==> config.mk <==
export PLATFORM = asap7
export DESIGN_NAME = seg_scan
export DESIGN_NICKNAME = d
export VERILOG_FILES = /design/src/rtl/seg_scan.sv
export SDC_FILE = /design/constraint.sdc
export NUM_CORES = 1
export LEC_CHECK = 0
export BUFFER_PORTS_ARGS = -buffer_cell BUFx3_ASAP7_75t_R
export CORE_MARGIN = 1.2
export CORE_UTILIZATION = 60
export CORNER = TC
export CTS_CLUSTER_SIZE = 16
export DETAILED_ROUTE_END_ITERATION = 12
export PLACE_DENSITY_LB_ADDON = 0.2
export SYNTH_ARGS = -nofsm -noshare
export SYNTH_HDL_FRONTEND = slang
export SYNTH_SLANG_ARGS = --single-unit
==> constraint.sdc <==
# times in ps, capacitances in fF
create_clock -name clk -period 839 [get_ports clk]
set_input_delay 125.85 -clock clk [delete_from_list [all_inputs] [get_ports clk]]
set_output_delay 125.85 -clock clk [all_outputs]
set_load 0.5 [all_outputs]
==> src/rtl/seg_scan.sv <==
`timescale 1ns/1ps
// seg_scan: time-multiplexed seven-segment scanner.
// Captures a whole frame (NDIG segment patterns + enables) in a one-cycle LOAD
// state, then for every digit spends GUARD cycles blanked and DIV cycles
// showing that digit. A blank slot between digits keeps two anodes from ever
// being low together and suppresses ghosting.
//
// Ports:
//   clk        system clock, all state on rising edge
//   rst        synchronous active-high reset
//   seg_in     NDIG*8 packed active-low segment patterns, digit k in [8k+7:8k]
//   en_in      per-digit enable, 0 = digit blanked for the frame
//   seg_out    shared segment bus, 8'hFF = all off
//   an_out     active-low one-hot digit select (all 1s when blank)
//   scan_idx   digit currently owned by the scanner
//   frame_done one-cycle pulse in the LOAD that ends a frame
module seg_scan #(
  parameter int NDIG  = 8,
  parameter int DIV   = 50000,
  parameter int GUARD = 4
) (
  input  logic                    clk,
  input  logic                    rst,
  input  logic [NDIG*8-1:0]       seg_in,
  input  logic [NDIG-1:0]         en_in,
  output logic [7:0]              seg_out,
  output logic [NDIG-1:0]         an_out,
  output logic [$clog2(NDIG)-1:0] scan_idx,
  output logic                    frame_done
);

  localparam int IW = $clog2(NDIG);
  localparam int DW = (DIV   > 1) ? $clog2(DIV)   : 1;
  localparam int GW = (GUARD > 1) ? $clog2(GUARD) : 1;

  localparam logic [IW-1:0] LAST_IDX  = IW'(NDIG - 1);
  localparam logic [DW-1:0] DWELL_END = DW'(DIV - 1);
  localparam logic [GW-1:0] GUARD_END = GW'(GUARD - 1);

  localparam logic [1:0] LOAD  = 2'd0;
  localparam logic [1:0] BLANK = 2'd1;
  localparam logic [1:0] SHOW  = 2'd2;

  logic [1:0]             state, nxt_state;
  logic [IW-1:0]          nxt_idx;
  logic [DW-1:0]          dwell, nxt_dwell;
  logic [GW-1:0]          guard, nxt_guard;
  logic [NDIG-1:0][7:0]   buf_seg;
  logic [NDIG-1:0]        buf_en;
  logic [7:0]             nxt_seg;
  logic [NDIG-1:0]        nxt_an;
  logic                   nxt_fd;

  // Next-state / counter logic.
  always_comb begin
    nxt_state = state;
    nxt_idx   = scan_idx;
    nxt_dwell = dwell;
    nxt_guard = guard;
    nxt_fd    = 1'b0;
    case (state)
      LOAD: begin
        nxt_state = BLANK;
        nxt_guard = '0;
        nxt_idx   = '0;
      end
      BLANK: begin
        if (guard == GUARD_END) begin
          nxt_state = SHOW;
          nxt_dwell = '0;
        end else begin
          nxt_guard = guard + GW'(1);
        end
      end
      SHOW: begin
        if (dwell == DWELL_END) begin
          if (scan_idx == LAST_IDX) begin
            nxt_idx   = '0;
            nxt_state = LOAD;
            nxt_fd    = 1'b1;
          end else begin
            nxt_idx   = scan_idx + IW'(1);
            nxt_state = BLANK;
            nxt_guard = '0;
          end
        end else begin
          nxt_dwell = dwell + DW'(1);
        end
      end
      default: begin
        nxt_state = LOAD;
        nxt_idx   = '0;
      end
    endcase
  end

  // Outputs are decoded from the *next* state so the registered outputs line
  // up with the state register in the same cycle. The frame buffer is never
  // written on a transition into SHOW, so reading it here is safe.
  always_comb begin
    nxt_seg = 8'hFF;
    nxt_an  = '1;
    if (nxt_state == SHOW && buf_en[nxt_idx]) begin
      nxt_an[nxt_idx] = 1'b0;
      nxt_seg         = buf_seg[nxt_idx];
    end
  end

  always_ff @(posedge clk) begin
    if (rst) begin
      state      <= LOAD;
      scan_idx   <= '0;
      dwell      <= '0;
      guard      <= '0;
      seg_out    <= 8'hFF;
      an_out     <= '1;
      frame_done <= 1'b0;
    end else begin
      state      <= nxt_state;
      scan_idx   <= nxt_idx;
      dwell      <= nxt_dwell;
      guard      <= nxt_guard;
      seg_out    <= nxt_seg;
      an_out     <= nxt_an;
      frame_done <= nxt_fd;
    end
  end

  // Frame buffer: packed layout matches seg_in, so a whole-word copy keeps
  // digit k in element k. Only LOAD writes it, which prevents mid-frame tearing.
  always_ff @(posedge clk) begin
    if (rst) begin
      buf_seg <= '1;
      buf_en  <= '0;
    end else if (state == LOAD) begin
      buf_seg <= seg_in;
      buf_en  <= en_in;
    end
  end

endmodule

Word-level counts from Yosys, hierarchy flattened. Cells that the tools add are included.

Bits in registers: 112. Input port bits: 74.

Add/sub/neg operators: 3. Magnitude comparators: 2. Eq/ne operators: 11. Mux-type cells: 21. Bitwise operators: 4. Reductions and logical operators: 9.

Operators by type and width (count): $mux 16 (2); $pmux 16 s2 (1); $bmux 8 s3 (1); $add 16x1->16 const B (1); $eq 16x16->1 const B (1); $pmux 2 s3 (2); $mux 2 (5); $ne 2x2->1 const B (5); $mux 8 (1); $not 8->8 (1); $eq 2x2->1 const B (3); $mux 3 (2); $pmux 3 s2 (1); $lt 3x4->1 const B (1); $mux 1 (4); $reduce_and 4->1 (1); $add 3x1->3 const B (1); $bmux 1 s3 (1); $demux 1 s3 (1); $eq 3x3->1 const B (1); $ge 3x1->1 const B (1); $not 1->1 (3); $reduce_and 3->1 (1); $reduce_bool 3->1 (1); 7 further kinds (8).

Longest topological paths before layout. Gate-level depths: netlist (run 1).

Depth in word-level cells: 9. Gate-level depth with buffers: 11.

Worst setup path before layout (run 1). Ideal clock, no wire load.

Path type: register -> register. Start: register dwell[2]. End: register an_out[2]. Arrival time: 390.8 ps. Required time: 819.1 ps. Slack: 428.3 ps. Stages on the path, launching flop included: 11. Buffers on the path: 2. Period minus slack after synthesis: 410.7 ps. Path through: DFFHQNx1 OR4x1 BUFx3 OR3x1 OR4x1 AO32x2 AND3x2 AO33x2 OAI21x1 BUFx4f OR2x2.

Cells in the longest elaborated chain, start to end: 8. Elaborated cells on any way between the ends: 17. Those cells by class: 2 x order compare; 2 x eq/ne; 8 x mux; 2 x bitwise; 3 x reduce/logical.

RTL lines: start, declared (RTL line 46) `logic [DW-1:0] dwell, nxt_dwell;`; start signal, assigned (RTL line 121) `dwell <= nxt_dwell;`; $eq 16x16->1 (*) (RTL line 76) `if (dwell == DWELL_END) begin`; $mux 3 (RTL line 76); $pmux 3 s2 (RTL line 61) `case (state)`; $lt 3x4->1 (implied by the code) (tied with other cells) (RTL line 104) `nxt_an[nxt_idx] = 1'b0;`; $logic_and 1x1->1 (implied by the code) / $mux 1 (equally long branches) (RTL line 104, 103); $mux 1 (implied by the code) / $logic_and 1x1->1 (equally long branches) (RTL line 104, 103); $demux 1 s3 / $not 1->1 (equally long branches); $not 8->8 (no line) / $reduce_or 2->1 (equally long branches); end signal, assigned (RTL line 124) `an_out <= nxt_an;`; end, declared (RTL line 27) `output logic [NDIG-1:0] an_out,`.

Every way passes the cells marked *; elsewhere a longest branch is shown, timed or not. The select of a mux whose other input is x is not followed. A chain may end at the register's enable or synchronous reset.

Final worst setup path (run 1).
Start: register dwell[2]. End: register an_out[1].

The elaborated chain is that of the path after synthesis.

==> results of run 1 <==
-- registers in the layout (all words and copies together), names as in the netlist --
| register | cells |
|---|---|
| buf_en | 8 |
| scan_idx | 3 |
| guard | 2 |
| buf_seg | 64 |
| frame_done | 1 |
| an_out | 8 |
| dwell | 16 |
| seg_out | 8 |
| state | 2 |
-- Yosys cell counts (4+ instances only) --
master and instances:
OR4x1 12, OAI21x1 6, BUFx2 27, AND2x2 17
OAI22x1 16, NAND2x1 107, AO21x1 68, OR5x1 7
OR3x1 15, DFFHQNx1 112, AND3x1 21, NOR2x1 7
XNOR2x2 4, OA21x2 4, OA211x2 21, INVx1 54
OR2x2 77
-- cells in the final DEF, fill, tap and decap left out, drive strengths merged, types with 7 or more instances in the layout --
cell type | synthesis | final
AO21 | 68 | 68
INV | 54 | 55
DFFHQN | 112 | 112
NOR2 | 7 | 7
OAI22 | 16 | 16
NAND2 | 109 | 109
OR4 | 12 | 12
OR2 | 77 | 77
OA211 | 21 | 21
AND2 | 17 | 17
BUF | 32 | 109
AND3 | 23 | 23
OR5 | 7 | 7
OR3 | 15 | 15
-- power groups by stage --
stage | Sequential [mW] | Clock, mW | Combinational (mW)
floorplan | 0.175 | 0 | 0.0240
global placement | 0.176 | 0 | 0.0325
detailed placement | 0.176 | 0 | 0.0329
CTS | 0.169 | 0.109 | 0.0331
global route | 0.170 | 0.114 | 0.0348
finish | 0.169 | 0.109 | 0.0332
-- cells by family after synthesis --
family          synth area share, %
buf+inv                       6.230
simple gates                  31.66
xor+xnor                      1.449
flops                         42.16
compound gates                18.50
-- final cells by class --
class                      instances  area share (%)
clock buffer                      15           2.761
clock inverter                     1         0.08267
inverter                          54           2.679
multi-input combinational        408           45.34
sequential                       112           37.04
tap                               82           2.712
timing repair buffer              94           9.392
-- metrics by stage --
stage / instances / power (mW)
finish: 766 / 0.3119
global route: 766 / 0.3189
CTS: 766 / 0.3119
detailed placement: 750 / 0.2089
global placement: 750 / 0.2086
floorplan: 606 / 0.1991
-- worst paths after layout --
path | to | slack, ps | from
max | an_out[1]$_SDFF_PP1_ | 325 | dwell[2]$_SDFFE_PP0P_
min | buf_seg[40]$_SDFFE_PP1P_ | 68 | buf_seg[40]$_SDFFE_PP1P_
max reg2reg | an_out[1]$_SDFF_PP1_ | 325 | dwell[2]$_SDFFE_PP0P_
min reg2reg | buf_seg[40]$_SDFFE_PP1P_ | 68 | buf_seg[40]$_SDFFE_PP1P_
-- per-layer routing --
metal | vias up | global-route usage (%) | wire (um)
M1 | 2159 | - | -
M2 | 2765 | 22.13 | 576
M3 | 293 | 18.32 | 707
M4 | 65 | 3.028 | 143
M5 | 0 | 3.892 | 65
M6 | 0 | 0 | 0
M7 | - | 0 | 0
-- worst register-to-register path, delay by kind of cell, from the launching register on --
family	cells	stage delay, ps
AO/OA/AOI/OAI	3	216
AND/OR/NAND/NOR	5	219
flip-flops	1	67
==> impl_metrics.tcl, run 1 <==
set metrics [dict create \
    cts_resized 0 \
    num_rows 41 \
    crit_path_end_kind "flop" \
    worst-path-buf-inv 0 \
    worst_slew_pin_slew_ps 281.7 \
    ios 94 \
    layout.area.seq_um2 32.66 \
    multi_input_area_um2 39.98 \
    cts_max_level 3 \
    vias_per_cell 6.896 \
    setup_viol 0 \
    fin_hold_ws_ps 68.12 \
    grt_first_pass_wirelength_um 2412 \
    worstPathMaxFanout 16 \
    antenna_left 0 \
    nFillCells 664 \
    slew_headroom_pct 11.97 \
    dieArea_um2 189.4 \
    ys_top_cells_by_area "DFFHQNx1 42%, NAND2x1 12%, OR2x2 8.7%" \
    cts.sinks 112 \
    tritoncts "done" \
    max_freq_mhz 1947 \
    drive_gt1_share_pct 36.55 \
    initial_core_util_pct 62.00 \
    clk_pin_slew_worst_paths_ps 31 \
    grt_max_degree 145 \
    rr_worst_depth 8 \
    clockPowerShare_pct 35.0 \
    hold_viol 0 \
    arrival_ps 569 \
    grt_setup_unrepaired "false" \
    placed_area_um2 85.67 \
    switchingPower_mw 0.07089 \
    hold_path_class "reg -> reg" \
    min_period_over_period_pct 61.22 \
    period_needed_ps 513.7 \
    netSwitchingFraction_pct 22.73 \
    clock_latency_ps 68 \
    gp_congestion 0.5587 \
    worstHoldPathCells 2 \
    synthArstFlopShare_pct 0 \
    synth_nets 680 \
    syn_area_um2 77.46 \
    drt-initial-drc-count 123 \
    ys_seq_area_share_pct 42.16 \
    hold_buffers 0 \
    vdd_drop_max_uv 2452 \
    cp_cell_sequence "OR4x1 -> OR2x2 -> OR3x1 -> AOI211x1 -> NAND2x1 -> AO33x2 -> OAI21x1 -> OR2x2" \
    drcViolationCount 0 \
    critPathKind "reg -> reg" \
    postSynthAreaPerCell_um2 0.1278 \
    port_buffers 93 \
    status "complete, no violations" \
    final_max_slew_viol_count 0 \
    synth-main-ff-cell "DFFHQNx1" \
    postCtsSetupBuffers 0 \
    drt_wl_total_um 1492 \
    fin_util_pct 70.58 \
    synth_cell_types 33 \
    yosysTopAreaCellShare_pct 42.16 \
    cpMostUsedCell "OR2x2" \
    grt_pass1_vias 5114 \
    crit_slowest_cell "AOI211x1" \
    ys_seq_elements 112 \
    dp_slack_ps 338.6 \
    comb_power_share_pct 10.6 \
    finalNetCount 753 \
    grt-ovfl-total 0 \
    fin_skew_ps 4.713 \
    cts_inserted_buffers 9 \
    wl_per_cell_um 1.948 \
    synth.largest_area_cell "DFFHQNx1" \
    final_area_um2 88.18 \
    yosysWarnings 1 \
    cp_num_cells 8 \
    power.density_nw_per_um2 3537 \
    areaGrowthSynthToFinish_pct 13.83 \
    core_area_um2 124.9 \
    cts-root-buf "BUFx4" \
    pwr-share-seq_pct 54.3 \
    num_vias 5282 \
    p_leak_nw 82.38 \
    clk_path_buf_depth 2 \
    setup_tns_ps 0 \
    place_hpwl_um 1074 \
    synth_cells 606 \
    grt_usage_pct 9.639 \
    diodes 0 \
    maxCapViolations 0 \
    worst-endpoint-required_ps 895 \
    intPower_mw 0.2409 \
    slowest_delay_ps 111 \
    dr.pass1.iters 6 \
    crit_path_start_kind "flop" \
    die_x_um 13.76 \
    crit_family "compound AO/OA/AOI/OAI gates" \
    die_h_um 13.76 \
    layout_setup_ws_ps 325.3 \
]
(Power assumes the default switching activity.)
==> run 2: changes to the inputs <==
--- a/config.mk
+++ b/config.mk
@@ -7,7 +7,7 @@
 export LEC_CHECK = 0
 export BUFFER_PORTS_ARGS = -buffer_cell BUFx3_ASAP7_75t_R
 export CORE_MARGIN = 1.2
-export CORE_UTILIZATION = 60
+export CORE_UTILIZATION = 52
 export CORNER = TC
 export CTS_CLUSTER_SIZE = 16
 export DETAILED_ROUTE_END_ITERATION = 12
==> constraint.sdc (replaced) <==
# times in ps, capacitances in fF
create_clock -name clk -period 420 [get_ports clk]
set_input_delay 63 -clock clk [delete_from_list [all_inputs] [get_ports clk]]
set_output_delay 63 -clock clk [all_outputs]
set_load 0.5 [all_outputs]
==> run 2 against run 1 <==
First-iteration DRC count rose by 15%. Largest power group unchanged. Register-to-register slack got worse by 320 ps. Wire length is 2.9% higher. Non-clock buffer count rose by 19. Critical path depth increased by 1. Clock skew decreased by 0.080 ps. Sequential power is 100% higher. Cell count up 3.3%. Sequential cell count stayed put. Die area up 13%. Critical endpoint is now an_out[3]$_SDFF_PP1_.
==> impl_metrics.tcl, run 2 (same netlist as run 1, synthesis figures left out) <==
set metrics [dict create \
    status "complete, no violations" \
    drt-initial-drc-count 142 \
    period_needed_ps 412.6 \
    crit_path_start "dwell[0]$_SDFFE_PP0P_" \
    finalNetCount 772 \
    num_rows 44 \
    grt_setup_unrepaired "false" \
    grt_usage_pct 8.973 \
    largest-register "buf_seg" \
    fin_util_pct 62.10 \
    arrival_ps 469 \
    final_max_slew_viol_count 0 \
    setup.worst_path.end "an_out[3]$_SDFF_PP1_" \
    crit_slowest_cell "DFFHQNx1" \
    r2r_end "an_out[3]$_SDFF_PP1_" \
    gp_congestion 0.5976 \
    setup_tns_ps 0 \
    antenna_left 0 \
    worstPathMaxFanout 16 \
    max_freq_mhz 2423 \
    min_period_over_period_pct 98.25 \
    finalPower_mw 0.5794 \
    drcViolationCount 0 \
    cts_max_level 3 \
    power.density_nw_per_um2 6464 \
    cts_inserted_buffers 9 \
    crit_family "simple AND/OR/NAND/NOR gates" \
    vias_per_cell 6.772 \
    hold_buffers 0 \
    vdd_drop_max_uv 2092 \
    drive_gt1_share_pct 38.69 \
    final_cell_mix "112 x DFFHQNx1, 110 x BUFx3, 106 x NAND2x1, 77 x OR2x2, 68 x AO21x1" \
    reg2reg_setup_slack_ps 7 \
    place_hpwl_um 1176 \
    dr.pass1.iters 4 \
    rr_worst_depth 9 \
    diodes 0 \
    die_x_um 14.61 \
    worst_slew_pin_slew_ps 126.8 \
    tritoncts "done" \
    fin_skew_ps 4.633 \
    worst-path-buf-inv 1 \
    ios 94 \
    grt-ovfl-total 0 \
    cts-root-buf "BUFx4" \
    hold_path_class "in -> reg" \
    fin_hold_ws_ps 21.68 \
    dieArea_um2 213.3 \
    critPathKind "reg -> reg" \
    wl_per_cell_um 1.942 \
    clk_path_buf_depth 2 \
    clock_latency_ps 68 \
    p_leak_nw 85.13 \
    die_h_um 14.61 \
    setup_viol 0 \
    num_vias 5357 \
    crit_path_start_kind "flop" \
    hold_viol 0 \
    worst-endpoint-required_ps 476 \
    cp_cell_sequence "OR4x2 -> OR3x1 -> OR4x1 -> AO32x2 -> AND3x2 -> AO33x2 -> OAI21x1 -> BUFx4f -> OR2x2" \
    grt_max_degree 47 \
    maxCapViolations 0 \
    drt_wl_total_um 1536 \
    core_area_um2 144.3 \
    cp_num_cells 9 \
    initial_core_util_pct 53.67 \
    slowest_delay_ps 65 \
    cts.sinks 112 \
    crit_path_end_kind "flop" \
    grt_first_pass_wirelength_um 2452 \
    areaGrowthSynthToFinish_pct 15.72 \
    slew_headroom_pct 60.37 \
    port_buffers 93 \
    largest_register_ffs 64 \
    largestRegisters "buf_seg x64, dwell x16" \
    clk_pin_slew_worst_paths_ps 31 \
    grt_pass1_vias 5135 \
    r2r_start "dwell[0]$_SDFFE_PP0P_" \
    layout_commonest_cell "DFFHQNx1" \
]
[run 2: changes by cell type in the layout (fill, tap and decap cells not counted), sizes merged]
| cell | delta |
|---|---|
| INV | +3 |
| BUF | +16 |
[run 2: timing repair]
| action | in CTS | in global routing |
|---|---|---|
| resized for setup | 0 | 5 |
| endpoints found under the setup margin | 0 | 16 |
| setup buffers | 0 | 4 |
[run 2: how the worst min path moves through the flow]
| stage | start | to | slack [ps] | cells after the start |
|---|---|---|---|---|
| final | en_in[5] | buf_en[5]$_SDFFE_PP0P_ | 22 | 2 |
| after global routing | en_in[4] | buf_en[4]$_SDFFE_PP0P_ | 16 | 2 |
| after CTS | en_in[4] | buf_en[4]$_SDFFE_PP0P_ | 19 | 2 |
| after detailed placement | buf_seg[54]$_SDFFE_PP1P_ | buf_seg[54]$_SDFFE_PP1P_ | 69 | 2 |
| after global placement | dwell[1]$_SDFFE_PP0P_ | dwell[1]$_SDFFE_PP0P_ | 69 | 2 |
| after floorplan | rst | state[1]$_SDFF_PP0_ | 64 | 1 |
[run 2: final cells by class]
type / count / area [um^2]
timing repair buffer: 113 / 10.03
clock buffer: 12 / 1.443
clock inverter: 4 / 0.4082
tap: 88 / 2.566
multi-input combinational: 408 / 40.17
fill: 811 / 54.70
inverter: 54 / 2.362
sequential: 112 / 32.66
[run 2: layer usage]
layer  up-vias  share of wire (%)  global-route usage [%]  wire length [um]
M7           -                  0                       0                 0
M2        2821                 41                   21.40               630
M1        2197                  -                       -                 -
M4          66                8.0                   2.384               123
M3         273                 47                   16.80               718
M6           0                  0                       0                 0
M5           0                4.2                   3.245                64
[run 2: power by group]
group          internal, mW  total, mW  switching (mW)  leakage (nW)
clock                0.0691      0.174           0.105          2.34
sequential            0.327      0.338          0.0118          24.6
combinational        0.0386     0.0665          0.0278          58.2
[run 2: through the flow]
step | worst slack (ps) | instance area, um^2 | std cells
6_report | 7.359 | 89.64 | 791
5_1_grt | 0.1804 | 89.64 | 791
4_1_cts | 1.623 | 89.07 | 787
3_5_place_dp | 2.765 | 87.22 | 771
3_3_place_gp | 5.805 | 87.22 | 771
2_1_floorplan | 9.348 | 77.46 | 606
==> run 3: changes to the inputs <==
--- a/config.mk
+++ b/config.mk
@@ -6,6 +6,7 @@
 export NUM_CORES = 1
 export LEC_CHECK = 0
 export BUFFER_PORTS_ARGS = -buffer_cell BUFx3_ASAP7_75t_R
+export CORE_ASPECT_RATIO = 0.6
 export CORE_MARGIN = 1.2
 export CORE_UTILIZATION = 52
 export CORNER = TC
==> run 3 against run 2 <==
Cell count shrank 2.8%. Sequential power is essentially flat. Largest cell class unchanged. Wire length grew 8.6%. Highest routed layer unchanged. Core utilization shrank 0.31 points. Largest power group unchanged.
==> impl_metrics.tcl, run 3 (same netlist as run 1, synthesis figures left out) <==
set metrics [dict create \
    cpMostUsedCell "OR3x1" \
    status "complete, no violations" \
    fin_skew_ps 6.559 \
    die_h_um 11.85 \
    slowest_delay_ps 69 \
    ios 94 \
    diodes 0 \
    drive_gt1_share_pct 38.37 \
    cts_inserted_buffers 9 \
    gp_congestion 0.5842 \
    vdd_drop_max_uv 2441 \
    layout_setup_ws_ps 11.54 \
    p_leak_nw 85.24 \
    power.density_nw_per_um2 6512 \
    largest-register "buf_seg" \
    finalNetCount 770 \
    grt_setup_unrepaired "false" \
    vias_per_cell 7.242 \
    antenna_left 0 \
    use_m3_pct 15.44 \
    critPathKind "reg -> reg" \
    dieArea_um2 215.2 \
    drcViolationCount 0 \
    hold_buffers 0 \
    m2_usage_pct 25.54 \
    period_needed_ps 408.5 \
    placed_area_um2 86.55 \
    die_x_um 18.16 \
    grt_first_pass_wirelength_um 2590 \
    cts.sinks 112 \
    grt-ovfl-total 0 \
    final_cell_mix "112 x DFFHQNx1, 106 x NAND2x1, 106 x BUFx3, 77 x OR2x2, 68 x AO21x1" \
    crit_path_start "dwell[6]$_SDFFE_PP0P_" \
    busiest_layer "M2" \
    setup_tns_ps 0 \
    arrival_ps 465 \
    crit_path_start_kind "flop" \
    initial_core_util_pct 53.70 \
    worstHoldStart "en_in[0]" \
    place_hpwl_um 1267 \
    worstPathMaxFanout 16 \
    grt_pass1_vias 5166 \
    final_area_um2 89.14 \
    max_freq_mhz 2448 \
    core_area_um2 144.3 \
    grt_max_degree 65 \
    fin_hold_ws_ps 19.90 \
    tritoncts "done" \
    largestRegisters "buf_seg x64, dwell x16" \
    num_rows 34 \
    layout_commonest_cell "DFFHQNx1" \
    drt_wl_total_um 1668 \
    areaGrowthSynthToFinish_pct 15.08 \
    dr.pass1.iters 3 \
    worst-endpoint-required_ps 477 \
    num_vias 5569 \
    drt-initial-drc-count 207 \
    grt_usage_pct 9.397 \
    cp_cell_sequence "OR3x1 -> OR3x1 -> OR4x1 -> AO32x2 -> AND3x2 -> AO33x2 -> OAI21x1 -> BUFx6f -> OR2x2" \
    clk_path_buf_depth 2 \
    slew_headroom_pct 65.58 \
    largest_register_ffs 64 \
    port_buffers 93 \
    hold_path_class "in -> reg" \
    crit_path_end_kind "flop" \
    clock_latency_ps 70 \
    grt_use_m4_pct 3.022 \
    crit_slowest_cell "DFFHQNx1" \
    min_period_over_period_pct 97.25 \
    cts-root-buf "BUFx4" \
    final_max_slew_viol_count 0 \
    setup_viol 0 \
    nFillCells 756 \
    r2r_start "dwell[6]$_SDFFE_PP0P_" \
    maxCapViolations 0 \
    dp_slack_ps -29.88 \
    cts_max_level 3 \
    clk_pin_slew_worst_paths_ps 34 \
    hold_viol 0 \
    wl_per_cell_um 2.169 \
    worst_slew_pin_slew_ps 110.2 \
]
-- run 3: area by class of cell --
class	count	area [um^2]	area share, %
Tap cell	68	1.983	2.224
Timing Repair Buffer	111	10.06	11.29
Clock inverter	5	0.7873	0.8832
Sequential cell	112	32.66	36.64
Multi-Input combinational cell	408	40.05	44.93
Inverter	54	2.362	2.650
Clock buffer	11	1.239	1.390
-- run 3: repair_timing --
action                                  CTS  global route
gates resized for setup                   1             1
setup buffers                             1             4
endpoints found under the setup margin   16            15
pin swaps                                 1             1
-- run 3: per-layer routing --
metal | wire [um] | vias up
M1 | - | 2193
M2 | 760 | 2945
M3 | 663 | 379
M4 | 193 | 52
M5 | 50 | 0
M6 | 0 | 0
M7 | 0 | -
-- run 3: final timing paths --
check                              to  slack [ps]  depth (start not counted)
max              an_out[5]$_SDFF_PP1_          12                          9
min            buf_en[0]$_SDFFE_PP0P_          20                          2
max reg2reg      an_out[5]$_SDFF_PP1_          12                          9
min reg2reg  buf_seg[51]$_SDFFE_PP1P_          68                          2
-- run 3: worst max-delay path: cells and delay by family, from the launching register on --
| family | cells | cell delay [ps] |
|---|---|---|
| simple gates | 5 | 187 |
| compound gates | 3 | 108 |
| flops | 1 | 69 |
| buf+inv | 1 | 25 |
-- run 3: metrics by stage --
step           utilization (%)  power [mW]  instances
4_1_cts                  61.51      0.5819        765
3_3_place_gp             60.00      0.4179        748
6_report                 61.80      0.5805        769
5_1_grt                  61.80      0.5940        769
3_5_place_dp             60.00      0.4185        748
2_1_floorplan                -      0.3977        606
-- run 3: power breakdown --
group	leakage [nW]	internal (mW)	switching, mW	total (mW)
clock network	2.26	0.0621	0.113	0.175
registers	24.6	0.327	0.0124	0.339
logic	58.4	0.0386	0.0279	0.0666
total	85.2	0.427	0.153	0.580
